===== src/rtl/flow_pkg.sv =====
// Shared encodings and defaults for the ALU writeback / bus store-load unit.
package flow_pkg;

   localparam int WIDTH_DEFAULT   = 16;
   localparam int TIMEOUT_DEFAULT = 15;

   localparam logic [1:0] LOAD_SELF = 2'b00;
   localparam logic [1:0] LOAD_ALU  = 2'b01;
   localparam logic [1:0] LOAD_MEM  = 2'b10;
   localparam logic [1:0] LOAD_STK  = 2'b11;

   typedef enum logic [1:0] {
      WB_IDLE  = 2'b00,
      WB_STORE = 2'b01,
      WB_LOAD  = 2'b10,
      WB_WRITE = 2'b11
   } wb_state_t;

   function automatic logic is_bus_load(input logic [1:0] src);
      return (src == LOAD_MEM) || (src == LOAD_STK);
   endfunction

endpackage


===== src/rtl/bus_requester.sv =====
// One req/ack bus master: holds req/we/addr/wdata until ack, aborts after TIMEOUT cycles.
module bus_requester
   import flow_pkg::*;
#(
   parameter int WIDTH   = WIDTH_DEFAULT,
   parameter int TIMEOUT = TIMEOUT_DEFAULT
) (
   input  logic             clock,
   input  logic             resetn,
   input  logic             start,
   input  logic             start_we,
   input  logic [WIDTH-1:0] start_addr,
   input  logic [WIDTH-1:0] start_wdata,
   input  logic             ack,
   output logic             req,
   output logic             we,
   output logic [WIDTH-1:0] addr,
   output logic [WIDTH-1:0] wdata,
   output logic             ack_seen,
   output logic             timed_out
);

   localparam int CW = (TIMEOUT < 2) ? 1 : $clog2(TIMEOUT + 1);
   localparam logic [CW-1:0] LAST_WAIT = CW'(TIMEOUT - 1);

   logic             req_r;
   logic             we_r;
   logic [WIDTH-1:0] addr_r;
   logic [WIDTH-1:0] wdata_r;
   logic [CW-1:0]    wait_cnt_r;

   // An ack arriving in the final allowed cycle completes the access rather than aborting it.
   assign ack_seen  = req_r & ack;
   assign timed_out = req_r & ~ack & (wait_cnt_r == LAST_WAIT);

   // Request registers and wait counter.
   always_ff @(posedge clock or negedge resetn) begin
      if (!resetn) begin
         req_r      <= 1'b0;
         we_r       <= 1'b0;
         addr_r     <= '0;
         wdata_r    <= '0;
         wait_cnt_r <= '0;
      end else if (start) begin
         req_r      <= 1'b1;
         we_r       <= start_we;
         addr_r     <= start_addr;
         wdata_r    <= start_wdata;
         wait_cnt_r <= '0;
      end else if (ack_seen || timed_out) begin
         req_r      <= 1'b0;
         we_r       <= 1'b0;
         wait_cnt_r <= '0;
      end else if (req_r) begin
         wait_cnt_r <= wait_cnt_r + 1'b1;
      end
   end

   assign req   = req_r;
   assign we    = we_r;
   assign addr  = addr_r;
   assign wdata = wdata_r;

endmodule


===== src/rtl/alu_writeback_unit.sv =====
// Executes per-instruction writeback and store commands, sequencing mem/stk bus accesses
// and the register file write port; busy holds the PC while a command is in flight.
module alu_writeback_unit
   import flow_pkg::*;
#(
   parameter int WIDTH   = WIDTH_DEFAULT,
   parameter int TIMEOUT = TIMEOUT_DEFAULT
) (
   input  logic             clock,
   input  logic             resetn,
   input  logic             issue_valid,
   input  logic [3:0]       alu_out_select,
   input  logic [1:0]       alu_load_src,
   input  logic             alu_store_to_mem,
   input  logic             alu_store_to_stk,
   input  logic [WIDTH-1:0] alu_result,
   input  logic [WIDTH-1:0] store_data,
   output logic             busy,
   output logic             done,
   output logic             error,
   output logic             mem_req,
   output logic             mem_we,
   output logic [WIDTH-1:0] mem_addr,
   output logic [WIDTH-1:0] mem_wdata,
   input  logic [WIDTH-1:0] mem_rdata,
   input  logic             mem_ack,
   output logic             stk_req,
   output logic             stk_we,
   output logic [WIDTH-1:0] stk_addr,
   output logic [WIDTH-1:0] stk_wdata,
   input  logic [WIDTH-1:0] stk_rdata,
   input  logic             stk_ack,
   output logic             reg_we,
   output logic [3:0]       reg_waddr,
   output logic [WIDTH-1:0] reg_wdata
);

   wb_state_t        state_r, state_n;
   logic [3:0]       sel_r;
   logic [1:0]       src_r;
   logic             smem_r;
   logic [WIDTH-1:0] result_r;
   logic [WIDTH-1:0] sdata_r;

   logic             busy_r, done_r, error_r, reg_we_r;
   logic [3:0]       waddr_r;
   logic [WIDTH-1:0] wdata_r;
   logic             done_n, error_n, reg_we_n;
   logic [3:0]       waddr_n;
   logic [WIDTH-1:0] wdata_n;

   logic             accept_s;
   logic             start_mem_s, start_stk_s, start_we_s;
   logic [WIDTH-1:0] start_addr_s, start_wdata_s;
   logic             mem_ack_seen_s, mem_timed_out_s, stk_ack_seen_s, stk_timed_out_s;
   logic             store_ack_s, store_to_s;
   logic             load_on_mem_s, load_req_s, load_ack_s, load_to_s;
   logic [WIDTH-1:0] load_rdata_s;

   assign accept_s = issue_valid & ~busy_r;

   // Route the active bus status to the FSM for the store and load phases.
   always_comb begin
      store_ack_s   = smem_r ? mem_ack_seen_s  : stk_ack_seen_s;
      store_to_s    = smem_r ? mem_timed_out_s : stk_timed_out_s;
      load_on_mem_s = (src_r == LOAD_MEM);
      load_req_s    = load_on_mem_s ? mem_req         : stk_req;
      load_ack_s    = load_on_mem_s ? mem_ack_seen_s  : stk_ack_seen_s;
      load_to_s     = load_on_mem_s ? mem_timed_out_s : stk_timed_out_s;
      load_rdata_s  = load_on_mem_s ? mem_rdata       : stk_rdata;
      if (state_r == WB_IDLE) begin
         start_addr_s  = alu_result;
         start_wdata_s = store_data;
      end else begin
         start_addr_s  = result_r;
         start_wdata_s = sdata_r;
      end
   end

   // Next state, bus launches and next values of the registered outputs.
   always_comb begin
      state_n     = state_r;
      done_n      = 1'b0;
      error_n     = 1'b0;
      reg_we_n    = 1'b0;
      waddr_n     = waddr_r;
      wdata_n     = wdata_r;
      start_mem_s = 1'b0;
      start_stk_s = 1'b0;
      start_we_s  = 1'b0;
      case (state_r)
         WB_IDLE: begin
            if (!accept_s) begin
               state_n = WB_IDLE;
            end else if (alu_store_to_mem && alu_store_to_stk) begin
               state_n = WB_WRITE;
               done_n  = 1'b1;
               error_n = 1'b1;
            end else if (alu_store_to_mem || alu_store_to_stk) begin
               state_n     = WB_STORE;
               start_mem_s = alu_store_to_mem;
               start_stk_s = alu_store_to_stk;
               start_we_s  = 1'b1;
            end else if (is_bus_load(alu_load_src)) begin
               state_n     = WB_LOAD;
               start_mem_s = (alu_load_src == LOAD_MEM);
               start_stk_s = (alu_load_src == LOAD_STK);
            end else begin
               state_n = WB_WRITE;
               done_n  = 1'b1;
               if (alu_load_src == LOAD_ALU) begin
                  reg_we_n = 1'b1;
                  waddr_n  = alu_out_select;
                  wdata_n  = alu_result;
               end else begin
                  reg_we_n = 1'b0;
               end
            end
         end
         WB_STORE: begin
            if (store_ack_s) begin
               if (is_bus_load(src_r)) begin
                  // Read-after-write leaves one idle bus cycle before the read request.
                  state_n = WB_LOAD;
               end else begin
                  state_n = WB_WRITE;
                  done_n  = 1'b1;
                  if (src_r == LOAD_ALU) begin
                     reg_we_n = 1'b1;
                     waddr_n  = sel_r;
                     wdata_n  = result_r;
                  end else begin
                     reg_we_n = 1'b0;
                  end
               end
            end else if (store_to_s) begin
               state_n = WB_WRITE;
               done_n  = 1'b1;
               error_n = 1'b1;
            end else begin
               state_n = WB_STORE;
            end
         end
         WB_LOAD: begin
            if (!load_req_s) begin
               start_mem_s = load_on_mem_s;
               start_stk_s = ~load_on_mem_s;
            end else if (load_ack_s) begin
               state_n  = WB_WRITE;
               done_n   = 1'b1;
               reg_we_n = 1'b1;
               waddr_n  = sel_r;
               wdata_n  = load_rdata_s;
            end else if (load_to_s) begin
               state_n = WB_WRITE;
               done_n  = 1'b1;
               error_n = 1'b1;
            end else begin
               state_n = WB_LOAD;
            end
         end
         WB_WRITE: state_n = WB_IDLE;
         default:  state_n = WB_IDLE;
      endcase
   end

   // State, captured command and registered outputs.
   always_ff @(posedge clock or negedge resetn) begin
      if (!resetn) begin
         state_r  <= WB_IDLE;
         sel_r    <= 4'h0;
         src_r    <= LOAD_SELF;
         smem_r   <= 1'b0;
         result_r <= '0;
         sdata_r  <= '0;
         busy_r   <= 1'b0;
         done_r   <= 1'b0;
         error_r  <= 1'b0;
         reg_we_r <= 1'b0;
         waddr_r  <= 4'h0;
         wdata_r  <= '0;
      end else begin
         state_r  <= state_n;
         busy_r   <= (state_n != WB_IDLE);
         done_r   <= done_n;
         error_r  <= error_n;
         reg_we_r <= reg_we_n;
         waddr_r  <= waddr_n;
         wdata_r  <= wdata_n;
         if (accept_s) begin
            sel_r    <= alu_out_select;
            src_r    <= alu_load_src;
            smem_r   <= alu_store_to_mem;
            result_r <= alu_result;
            sdata_r  <= store_data;
         end
      end
   end

   bus_requester #(.WIDTH(WIDTH), .TIMEOUT(TIMEOUT)) u_mem_bus (
      .clock       (clock),
      .resetn      (resetn),
      .start       (start_mem_s),
      .start_we    (start_we_s),
      .start_addr  (start_addr_s),
      .start_wdata (start_wdata_s),
      .ack         (mem_ack),
      .req         (mem_req),
      .we          (mem_we),
      .addr        (mem_addr),
      .wdata       (mem_wdata),
      .ack_seen    (mem_ack_seen_s),
      .timed_out   (mem_timed_out_s)
   );

   bus_requester #(.WIDTH(WIDTH), .TIMEOUT(TIMEOUT)) u_stk_bus (
      .clock       (clock),
      .resetn      (resetn),
      .start       (start_stk_s),
      .start_we    (start_we_s),
      .start_addr  (start_addr_s),
      .start_wdata (start_wdata_s),
      .ack         (stk_ack),
      .req         (stk_req),
      .we          (stk_we),
      .addr        (stk_addr),
      .wdata       (stk_wdata),
      .ack_seen    (stk_ack_seen_s),
      .timed_out   (stk_timed_out_s)
   );

   assign busy      = busy_r;
   assign done      = done_r;
   assign error     = error_r;
   assign reg_we    = reg_we_r;
   assign reg_waddr = waddr_r;
   assign reg_wdata = wdata_r;

endmodule


===== config.mk =====
export PLATFORM = asap7
export DESIGN_NAME = alu_writeback_unit
export DESIGN_NICKNAME = d
export VERILOG_FILES = /design/src/rtl/flow_pkg.sv /design/src/rtl/bus_requester.sv /design/src/rtl/alu_writeback_unit.sv
export SDC_FILE = /design/constraint.sdc
export NUM_CORES = 1
export LEC_CHECK = 0
export ABC_AREA = 1
export BUFFER_PORTS_ARGS = -buffer_cell BUFx2_ASAP7_75t_R
export CORE_AREA = 1.5 1.5 21.5 21.7
export CORNER = TC
export CTS_BUF_LIST = BUFx16f_ASAP7_75t_R
export DETAILED_ROUTE_END_ITERATION = 6
export DIE_AREA = 0 0 23 23.2
export PLACE_DENSITY = 0.61
export SKIP_CTS_REPAIR_TIMING = 1
export SYNTH_ARGS = -nofsm -noshare
export SYNTH_HDL_FRONTEND = slang
export SYNTH_SLANG_ARGS = --single-unit

===== constraint.sdc =====
# times in ps, capacitances in fF
create_clock -name clock -period 910 [get_ports clock]
set_clock_uncertainty 15 [all_clocks]
set_input_delay 0 -clock clock [delete_from_list [all_inputs] [get_ports clock]]
set_output_delay 0 -clock clock [all_outputs]
set_load 5 [all_outputs]

== After elaboration in Yosys (flattened, before gate mapping) ==
Cells that the tools add are included.

* Flip-flop bits (word level): 141
* Bits of input ports: 77
* Output and inout port bits: 92
* Logic and storage cells: 167

* Add/subtract/negate cells: 2
* Equal/unequal tests: 21
* Muxes and demuxes: 97
* Bitwise gates (word level): 11
* Reductions and logical operators: 14

{| class="wikitable"
|+ Operators by type and width
! kind !! number
|-
| two-way mux 16 bit || 13
|-
| two-way mux 4 bit || 16
|-
| two-way mux 1 bit || 54
|-
| one-hot mux 16 bit (3 select lines) || 1
|-
| inequality test 2 bit (second input constant) || 9
|-
| == test 2 bit (second input constant) || 6
|-
| two-way mux 2 bit || 6
|-
| one-hot mux 4 bit (3 select lines) || 1
|-
| AND reduction 11 bit || 1
|-
| one-hot mux 1 bit (3 select lines) || 3
|-
| nonzero test 3 bit || 3
|-
| adder 4 x 1 -> 4 bit (second input constant) || 2
|-
| == test 4 bit (second input constant) || 2
|-
| one-hot mux 2 bit (4 select lines) || 1
|-
| AND 1 bit || 7
|-
| == test 2 x 1 -> 1 bit (second input constant) || 3
|-
| nonzero test 2 bit || 3
|-
| logical OR 1 bit || 5
|-
| NOT 1 bit || 4
|-
| one-hot mux 1 bit (2 select lines) || 2
|-
| logical NOT 2 bit || 1
|-
| inequality test 2 x 1 -> 1 bit (second input constant) || 1
|-
| logical AND 1 bit || 1
|}

== Longest topological paths before layout ==
Gate-level depths: netlist of the first run.

* Word-level depth: 9
* Depth in mapped cells: 10
* Depth with buffers taken out: 8

== Cells and area by module ==
From an unflattened synthesis of the first run, not the netlist that was laid out.

* Cells, all modules: 854
* Area, all modules: 121.233 um2

{| class="wikitable"
|+ Modules (own cells, without submodules)
! module !! times used !! cells each !! area an instance (um2) !! sequential area each (um2)
|-
| alu_writeback_unit || 1 || 512 || 70.523 || 24.640
|-
| bus_requester || 2 || 171 || 25.355 || 14.405
|}

== Least setup slack after synthesis of the first run ==
Ideal clock, no wire load.

* Kind: flip-flop to flip-flop
* Start point: reg state_r[0]
* End point: reg wdata_r[5] (netlist: reg_wdata[5])
* Setup time: 22.7 ps
* Arrival: 262.5 ps
* Data required time: 872.3 ps
* Setup slack: 609.8 ps
* Cell stages (with the launch flop): 10
* Buffers on the path: 2
* Clock period less this slack: 300.2 ps
* Cell sequence: DFFASRHQNx1 -> BUFx3 -> NOR2x1 -> INVx1 -> BUFx3 -> NOR2x1 -> AOI21x1 -> NAND2x1 -> OAI21x1 -> NAND2x1

* Longest elaborated chain between the ends: 3
* Elaborated cells between the ends (all ways): 16
* Those cells by class: eq/ne (12); mux (1); reduce/logical (3)

{| class="wikitable"
|+ Ends and longest elaborated chain
! item !! line !! source
|-
| start: declaration || alu_writeback_unit.sv:38 || <nowiki>wb_state_t state_r, state_n;</nowiki>
|-
| start signal: assignment || alu_writeback_unit.sv:183 || <nowiki>state_r <= state_n;</nowiki>
|-
| == test 2 x 1 -> 1 bit, or another cell as far along || alu_writeback_unit.sv:91 || <nowiki>case (state_r)</nowiki>
|-
| inequality test 2 bit (no line), or another cell as far along || - ||
|-
| AND reduction 11 bit (no line) || - ||
|-
| end signal: assignment || alu_writeback_unit.sv:189 || <nowiki>wdata_r <= wdata_n;</nowiki>
|-
| end: declaration || alu_writeback_unit.sv:47 || <nowiki>logic [WIDTH-1:0] wdata_r;</nowiki>
|}

Several ways; a longest one is shown, not always the timed one.
A chain may end at the register's enable or synchronous reset.

== Worst setup path after layout of the first run ==
* Start point: reg src_r[1]
* End point: reg wdata_r[0] (netlist: reg_wdata[0])

* Longest elaborated chain between the ends: 5
* Elaborated cells between the ends (all ways): 15
* Those cells by class: eq/ne (7); mux (6); reduce/logical (2)

{| class="wikitable"
|+ Ends and longest elaborated chain
! item !! line !! source
|-
| start: declaration || alu_writeback_unit.sv:40 || <nowiki>logic [1:0] src_r;</nowiki>
|-
| start signal: assignment || alu_writeback_unit.sv:192 || <nowiki>src_r <= alu_load_src;</nowiki>
|-
| == test 2 bit || flow_pkg.sv:20, alu_writeback_unit.sv:66 ||
|-
| two-way mux 16 bit || alu_writeback_unit.sv:70 || <nowiki>load_rdata_s = load_on_mem_s ? mem_rdata : stk_rdata;</nowiki>
|-
| two-way mux 16 bit || alu_writeback_unit.sv:148 || <nowiki>end else if (load_ack_s) begin</nowiki>
|-
| two-way mux 16 bit || alu_writeback_unit.sv:145 || <nowiki>if (!load_req_s) begin</nowiki>
|-
| one-hot mux 16 bit (3 select lines) || alu_writeback_unit.sv:91 ||
|}

Several ways; a longest one is shown, not always the timed one. The select of a mux whose other input is x is not followed.

==> summary.txt, run 1 <==
CP Cell Sequence: INVx4 > NAND2x2 > INVx2 > NAND2x1 > NAND2x1 > NAND2x1 > NOR3x1 > NOR2x1
Post-synth ARST share: 100%
max frequency: 1940 MHz
RSZ-0062 raised after global routing: no
Worst-path clk slew: 12 ps
Starting Density: 29.7%
Die X: 23 um
Routed Antenna Nets: 0
global route total overflow: 0
TritonCTS buffer count: 17
pwr dens: 2490 nW/um^2
status: complete, but fails checks
synth unique cells: 27
Nets: 1440
Core ar.: 399 um^2
initial drt markers: 141
final setup violating endpoints: 0
actual slew at the worst max-slew pin: 290 ps
IO buf count: 168
Slowest-stage cell, CP: DFFASRHQNx1
Tot GR Track Use: 6.67%
total iterations of the first detailed-routing run: 4
top_reg_cell synth: DFFASRHQNx1
number of global-route vias before repair: 7660
ant diodes: 0
Crit Path Class: reg -> reg
post-synthesis instance area: 119 um^2
root buf cell: BUFx16f
simple-gate share of the synthesized area: 24.8%
CP max stage delay: 118 ps
maximum net fanout on the critical path: 20
first-pass GRT wire length: 4390 um
Setup TNS Final: 0 ps
crit path time final: 514 ps
DP Wirelength: 2160 um
vias per cell: 6.11
Die Footprint: 534 um^2
# IOs: 169
gp weighted congestion: 0.538
largest net degree at the start of global routing: 99
Synth area leader: DFFASRHQNx1
Post-Route WL: 3040 um
Avg Cell Area, Syn: 0.136 um^2
share of layout cells above drive strength 1: 36.6%
# Max-Cap Violations: 0
critical path arrival: 537 ps
Hold Crit Class: in -> reg
Wirelength per Cell: 2.00 um
H-tree depth: 4
crit start category: flop
Seq. cell area: 53.5 um^2
largest family of logic cells by synthesized area: simple AND/OR/NAND/NOR gates
Post-Synthesis Cells: 874
Final Hold Violating Endpoints: 1
multi-input logic area: 54.7 um^2
Max Buffers Root-to-Sink: 2
post-synthesis compound-gate area fraction: 20.4%
sequential share of the synthesized area: 45.1%
Synth warnings: 1
XOR/XNOR Fraction of Synth Area: 0.811%
Min Hold Slack: -1.29 ps
Relative slew margins: 9.34%
Max IR drop VDD: 1650 uV
dpl ws: 409 ps
die height: 23.2 um
share of the synthesized area in the top cell type: 45.1%
synthesized flop and latch total: 141
# DRC: 0
post-synthesis adder-cell area fraction: 0%
failing checks: negative hold slack
top-count cell post-synth: DFFASRHQNx1
fill count: 2014
Slew Limit Fails: 0
worst setup margin: 396 ps
ranking of synthesized cells by area: DFFASRHQNx1, NAND2x1, NOR2x1, OA21x2, AOI21x1
DP Cell Count: 1284
area grow syn2layout: 34.6%
LEAKAGE: 144 nW
CP required: 933 ps
top post-synthesis cells by count: DFFASRHQNx1, INVx1, NAND2x1
worst skew pair latency: 69 ps
fin crit share: 56.5%
via count of the routed design: 9314
clk sink count: 141
row count: 74
CP endpoint kind: flop
most used cell, CP: NAND2x1
post-route insts no fill: 1524
TritonCTS clock tree: built
## per-layer routing
layer  wire length (um)  part of all wire (%)  global-route usage (%)  up-vias
M1                    -                     -                       -     3591
M2                 1190                    39                    14.9     5071
M3                 1460                    48                    12.7      529
M4                  265                   8.7                    2.78      121
M5                  130                   4.3                    2.54        2
M6                    0                     0                       0        0
M7                    0                     0                       0        -
## final cells by class
| cell class | instances | share of cell area (%) |
|---|---|---|
| multi-input cells | 543 | 34.2 |
| flip-flops and latches | 141 | 33.5 |
| repair buffers | 381 | 17.8 |
| inverters | 138 | 3.87 |
| tie cells | 141 | 3.86 |
| clock buffers | 17 | 3.41 |
| well taps | 148 | 2.70 |
| clock inverters | 15 | 0.639 |
## kinds of logic (layout without fill, tap and decap cells)
logic type,count (synthesis),after routing
compound gates,231,231
xor+xnor,6,6
buf+inv,189,551
flops,141,141
other cells,1,141
simple gates,306,306
## worst max-delay path, delay by kind of cell, from the launching register on
kind	cells	cell delay [ps]
buffers and inverters	2	62
flip-flops	1	118
AND/OR/NAND/NOR	6	274
## metrics by stage
stage          utilization (%)  hold WS, ps  total power, W  area (um^2)
2_1_floorplan                -        -36.2        0.000158          125
3_3_place_gp              34.5         6.98        0.000172          138
3_5_place_dp              34.5         6.96        0.000172          138
4_1_cts                   36.1        -63.2        0.000390          144
5_1_grt                   40.0        0.833        0.000409          160
6_report                  40.0        -1.29        0.000397          160
## power by group
| group | switching [W] | internal, W |
|---|---|---|
| sequential | 0.000000322 | 0.000145 |
| clock | 0.0000850 | 0.000133 |
| combinational | 0.0000189 | 0.0000149 |
## cell usage in the layout, fill, tap and decap left out, types with 8 or more instances in the layout
cell type and n:
AND2x2 9, BUFx16f 17, AOI21x1 55, NAND3x1 24, AND3x1 28, NOR3x1 10, BUFx2 374, OA21x2 65
OAI21x1 34, NOR2x1 87, DFFASRHQNx1 141, INVx1 134, NAND2x1 131, INVx2 8, AO21x1 72, TIEHIx1 141
OR3x1 13
## registers in the layout (all words and copies together) (netlist names), 2 cells and up
signal and cells:
u_stk_bus.addr 16, src_r 2, u_stk_bus.wait_cnt_r 4, result_r 16
u_mem_bus.wait_cnt_r 4, u_mem_bus.wdata 16, u_mem_bus.addr 16, reg_waddr 4
state_r 2, u_stk_bus.wdata 16, sel_r 4, reg_wdata 16
sdata_r 16
## final timing paths
check / start / end / slack [ps] / depth (start not counted)
min in group asynchronous: resetn / u_stk_bus.wdata[12]$_DFFE_PN0P_ / 7 / 6
setup reg to reg: src_r[1]$_DFFE_PN0P_ / reg_wdata[0]$_DFFE_PN0P_ / 396 / 8
setup / recovery: src_r[1]$_DFFE_PN0P_ / reg_wdata[0]$_DFFE_PN0P_ / 396 / 8
hold reg to reg: u_stk_bus.we$_DFFE_PN0P_ / u_stk_bus.we$_DFFE_PN0P_ / 41 / 1
max in group asynchronous: resetn / reg_wdata[13]$_DFFE_PN0P_ / 773 / 7
hold / removal: alu_result[9] / reg_wdata[9]$_DFFE_PN0P_ / -1 / 7
No activity file was read; power rests on OpenSTA's default activity.
==> run 2: changes to the inputs <==
==> constraint.sdc (replaced) <==
# times in ps, capacitances in fF
create_clock -name clock -period 480 [get_ports clock]
set_clock_uncertainty 15 [all_clocks]
set_input_delay 0 -clock clock [delete_from_list [all_inputs] [get_ports clock]]
set_output_delay 0 -clock clock [all_outputs]
set_load 5 [all_outputs]
==> summary.txt, run 2 (synthesis results as in run 1) <==
Slew Limit Fails: 0
pwr dens: 4720 nW/um^2
fill count: 2015
RSZ-0062 raised after global routing: no
status: complete, but fails checks
Final Hold Violating Endpoints: 1
Routed Antenna Nets: 0
DP Wirelength: 2210 um
Worst-path clk slew: 12 ps
failing checks: negative hold slack
multi-input logic area: 54.7 um^2
Tot GR Track Use: 6.68%
global route total overflow: 0
DP Area: 139 um^2
# DRC: 0
maximum net fanout on the critical path: 71
most common cell after layout, fill and taps aside: BUFx2
crit path time final: 429 ps
share of layout cells above drive strength 1: 36.5%
LEAKAGE: 146 nW
worst skew pair latency: 62 ps
initial drt markers: 168
total iterations of the first detailed-routing run: 4
Die X: 23 um
Non-Filler Cell Area, Final: 160 um^2
H-tree depth: 4
M4 WL: 293 um
Relative slew margins: 32.7%
flop2flop setup slack: 51 ps
largest net degree at the start of global routing: 72
Seq. cell area: 53.5 um^2
CP Launch Point: state_r[0]$_DFF_PN0_
worst r2r src: state_r[0]$_DFF_PN0_
Crit Path Class: reg -> reg
clk sink count: 141
first-pass GRT wire length: 4430 um
fin crit share: 89.4%
Setup TNS Final: 0 ps
number of global-route vias before repair: 7898
M3 WL: 1480 um
vias per cell: 6.14
CP required: 504 ps
ant diodes: 0
M2 Routed Length: 1180 um
root buf cell: BUFx16f
DP Cell Count: 1297
post-route insts no fill: 1522
CP endpoint kind: flop
# IOs: 169
area grow syn2layout: 34.6%
row count: 74
Max IR drop VDD: 2340 uV
critical path arrival: 453 ps
Die Footprint: 534 um^2
Min Hold Slack: -0.338 ps
Post-Route WL: 3080 um
TritonCTS clock tree: built
Starting Density: 29.7%
Hold Crit Class: in -> reg
IO buf count: 168
die height: 23.2 um
# Max-Cap Violations: 0
max frequency: 2330 MHz
Wirelength per Cell: 2.02 um
crit start category: flop
min-delay src: mem_rdata[6]
Max Buffers Root-to-Sink: 2
via count of the routed design: 9350
gp weighted congestion: 0.545
Core ar.: 399 um^2
most frequent cells in the layout: BUFx2, DFFASRHQNx1, TIEHIx1, INVx1, NAND2x1
final setup violating endpoints: 0
TritonCTS buffer count: 17
Nets: 1438
actual slew at the worst max-slew pin: 215 ps
run 2: cell count changes in the layout (fill, tap and decap cells not counted), moves of 2 or more:
| cell | before | now |
|---|---|---|
| BUFx2 | 374 | 359 |
| INVx2 | 8 | 10 |
| INVx3 | 7 | 3 |
| INVx4 | 3 | 5 |
| BUFx3 | 2 | 12 |
| BUFx6f | 3 | 5 |
run 2: final timing paths:
kind | endpoint | cells after the start
min | reg_wdata[6]$_DFFE_PN0P_ | 6
min reg2reg | u_mem_bus.we$_DFFE_PN0P_ | 1
max in group asynchronous | reg_wdata[0]$_DFFE_PN0P_ | 6
max | u_mem_bus.addr[13]$_DFFE_PN0P_ | 5
max reg2reg | u_mem_bus.addr[13]$_DFFE_PN0P_ | 5
min in group asynchronous | reg_wdata[6]$_DFFE_PN0P_ | 5
run 2: routing by layer:
layer  track usage [%]  up-vias  share of wire, %
M7                   0        -                 0
M6                   0        0                 0
M5                2.44        0               4.1
M4                2.83      119               9.5
M3                12.7      537                48
M2                14.9     5107                38
M1                   -     3587                 -
run 2: final cells by class:
| cell class | instances | share of cell area (%) |
|---|---|---|
| tie cells | 141 | 3.86 |
| clock buffers | 17 | 3.41 |
| inverters | 138 | 3.87 |
| multi-input cells | 543 | 34.2 |
| repair buffers | 379 | 17.8 |
| well taps | 148 | 2.70 |
| clock inverters | 15 | 0.648 |
| flip-flops and latches | 141 | 33.5 |
run 2: worst max-delay path: stages (launching register included):
cell         delay, ps
DFFASRHQNx1         99
NAND2x1             74
AOI211x1            34
AOI21x1             28
BUFx6f              41
OA21x2              52
run 2: where the power goes:
group          internal (W)  switching (W)
Sequential         0.000275    0.000000539
Clock              0.000251       0.000165
Combinational     0.0000266      0.0000349
Total              0.000553       0.000200
run 2: per-stage QoR:
stage / utilization (%) / total power (W) / worst slack [ps] / hold slack (ps)
finish: 40.0 / 0.000754 / 50.9 / -0.338
global route: 40.0 / 0.000776 / 40.9 / 0.228
CTS: 36.5 / 0.000741 / 62.2 / -58.4
detailed placement: 34.8 / 0.000325 / 70.0 / 11.6
global placement: 34.8 / 0.000325 / 77.9 / 11.4
floorplan: - / 0.000300 / 180 / -36.2
==> run 3: changes to the inputs <==
--- a/config.mk
+++ b/config.mk
@@ -5,14 +5,14 @@
 export SDC_FILE = /design/constraint.sdc
 export NUM_CORES = 1
 export LEC_CHECK = 0
-export ABC_AREA = 1
 export BUFFER_PORTS_ARGS = -buffer_cell BUFx2_ASAP7_75t_R
-export CORE_AREA = 1.5 1.5 21.5 21.7
+export CORE_AREA = 1.5 1.5 18.2 18.4
 export CORNER = TC
 export CTS_BUF_LIST = BUFx16f_ASAP7_75t_R
+export CTS_CLUSTER_SIZE = 8
 export DETAILED_ROUTE_END_ITERATION = 6
-export DIE_AREA = 0 0 23 23.2
-export PLACE_DENSITY = 0.61
+export DIE_AREA = 0 0 19.7 19.9
+export PLACE_DENSITY = 0.73
 export SKIP_CTS_REPAIR_TIMING = 1
 export SYNTH_ARGS = -nofsm -noshare
 export SYNTH_HDL_FRONTEND = slang
==> summary.txt, run 3 <==
switching power: 0.000944 W
Post-synth ARST share: 100%
vias per cell: 6.88
Tot GR Track Use: 8.64%
sequential share of the synthesized area: 48.9%
LEAKAGE: 105 nW
CP Cell Sequence: INVx2 > OA211x2 > AO33x2 > NOR3x1 > OA21x2
top-count cell post-synth: DFFASRHQNx1
top_reg_cell synth: DFFASRHQNx1
actual slew at the worst max-slew pin: 221 ps
root buf cell: BUFx16f
status: complete, but fails checks
critical path arrival: 467 ps
clk sink count: 141
# IOs: 169
TritonCTS clock tree: built
CP endpoint kind: flop
failing checks: negative hold slack
Crit Path Class: reg -> reg
Max IR drop VDD: 7600 uV
fill count: 1462
via count of the routed design: 9280
sw frac: 41.9%
Max Buffers Root-to-Sink: 2
sequential share of power: 32.2%
area grow syn2layout: 34.7%
fin crit share: 92.6%
most frequent cells in the layout: BUFx2, DFFASRHQNx1, TIEHIx1, INVx1, AO21x1
pwr dens: 15300 nW/um^2
die height: 19.9 um
worst setup margin: 35.7 ps
post-synthesis instance area: 109 um^2
Post-Route WL: 2930 um
top post-synthesis cells by count: DFFASRHQNx1, INVx1, AO21x1
ranking of synthesized cells by area: DFFASRHQNx1, OA211x2, AOI21x1, AO21x1, INVx1
global route total overflow: 0
Core ar.: 279 um^2
Slowest-stage cell, CP: DFFASRHQNx1
number of global-route vias before repair: 7655
final setup violating endpoints: 0
DP Wirelength: 2030 um
Relative slew margins: 31.0%
CP max stage delay: 88 ps
XOR/XNOR Fraction of Synth Area: 0.294%
RSZ-0062 raised after global routing: no
gp weighted congestion: 0.555
worst r2r src: state_r[1]$_DFF_PN0_
Starting Density: 39.1%
initial drt markers: 245
post-route insts no fill: 1349
# DRC: 0
Nets: 1289
Die X: 19.7 um
Post-Synthesis Cells: 763
largest net degree at the start of global routing: 99
CP required: 503 ps
H-tree depth: 4
Routed Antenna Nets: 0
dpl ws: 42.2 ps
Clock Power Share: 19.4%
Worst R2R Path Depth: 5
post-synthesis adder-cell area fraction: 0%
Logic pwr share: 48.4%
flop2flop setup slack: 36 ps
DP Cell Count: 1151
largest family of logic cells by synthesized area: compound AO/OA/AOI/OAI gates
Final Hold Violating Endpoints: 7
ant diodes: 0
most common cell after layout, fill and taps aside: BUFx2
Setup TNS Final: 0 ps
Worst-path clk slew: 13 ps
crit start category: flop
Hold Crit Class: in -> async
Die Footprint: 392 um^2
worst path bufs/invs: 1
share of the synthesized area in the top cell type: 48.9%
total iterations of the first detailed-routing run: 4
synthesized flop and latch total: 141
max frequency: 2250 MHz
P_int: 0.00131 W
Wirelength per Cell: 2.17 um
Avg Cell Area, Syn: 0.143 um^2
first-pass GRT wire length: 4250 um
TritonCTS buffer count: 17
Min Hold Slack: -7.50 ps
worst skew pair latency: 60 ps
post-synthesis compound-gate area fraction: 27.3%
reg2reg end: reg_waddr[2]$_DFFE_PN0P_
Slew Limit Fails: 0
# Max-Cap Violations: 0
crit-path leading delay family: compound AO/OA/AOI/OAI gates
simple-gate share of the synthesized area: 14.3%
row count: 62
Synth warnings: 1
Synth area leader: DFFASRHQNx1
share of layout cells above drive strength 1: 40.7%
IO buf count: 168
synth unique cells: 35
maximum net fanout on the critical path: 23
crit path time final: 444 ps
run 3: kinds of logic (layout without fill, tap and decap cells):
family	count (synthesis)	in the layout
compound gates	273	273
buf+inv	178	500
simple gates	168	168
flops	141	141
xor+xnor	2	2
other cells	1	141
run 3: metal layers:
metal | GRT usage [%] | wire [um] | share of wire (%) | up-vias
M4 | 2.55 | 377 | 13 | 105
M3 | 17.0 | 1430 | 49 | 719
M1 | - | - | - | 3402
M6 | 0 | 0 | 0 | 0
M7 | 0 | 0 | 0 | -
M2 | 20.1 | 1020 | 35 | 5054
M5 | 2.67 | 106 | 3.6 | 0
run 3: worst reg2reg max path: cells and delay by family, from the launching register on:
family                 cells  stage delay, ps
AO/OA/AOI/OAI              3             200
buffers and inverters      1              33
flip-flops                 1              88
AND/OR/NAND/NOR            1              86
run 3: power by group through the flow:
stage / sequential, W / clock, W / combinational (W)
after floorplan: 0.000701 / 0 / 0.000839
after global placement: 0.000726 / 0 / 0.00101
after detailed placement: 0.000730 / 0 / 0.00102
after CTS: 0.000724 / 0.000439 / 0.00102
after global routing: 0.000735 / 0.000450 / 0.00114
final: 0.000724 / 0.000437 / 0.00109
run 3: stage by stage:
step	cell area (um^2)	hold WS, ps	power (W)	utilization (%)
after CTS	135	-55.4	0.00219	48.4
after detailed placement	128	11.8	0.00175	45.8
final	147	-7.50	0.00225	52.7
after global routing	147	-0.511	0.00233	52.7
after global placement	128	11.5	0.00174	45.8
after floorplan	115	-36.2	0.00154	-
run 3: how the worst max path moves through the flow:
stage | start | endpoint | slack (ps) | cells after the start
final | state_r[1]$_DFF_PN0_ | reg_waddr[2]$_DFFE_PN0P_ | 36 | 5
after global routing | state_r[1]$_DFF_PN0_ | reg_waddr[3]$_DFFE_PN0P_ | 21 | 5
after CTS | state_r[1]$_DFF_PN0_ | reg_waddr[2]$_DFFE_PN0P_ | 40 | 5
after detailed placement | state_r[1]$_DFF_PN0_ | reg_waddr[2]$_DFFE_PN0P_ | 42 | 5
after global placement | state_r[1]$_DFF_PN0_ | reg_waddr[2]$_DFFE_PN0P_ | 50 | 5
after floorplan | state_r[1]$_DFF_PN0_ | reg_waddr[0]$_DFFE_PN0P_ | 186 | 6
run 3: layout make-up:
type	count	area, um^2	area share [%]
multi-input combinational	443	45.8	31.1
tap	124	3.62	2.46
timing repair buffer	345	25.5	17.3
inverter	123	5.41	3.68
sequential	141	53.5	36.3
clock inverter	15	1.82	1.24
clock buffer	17	5.45	3.71
tie	141	6.17	4.19
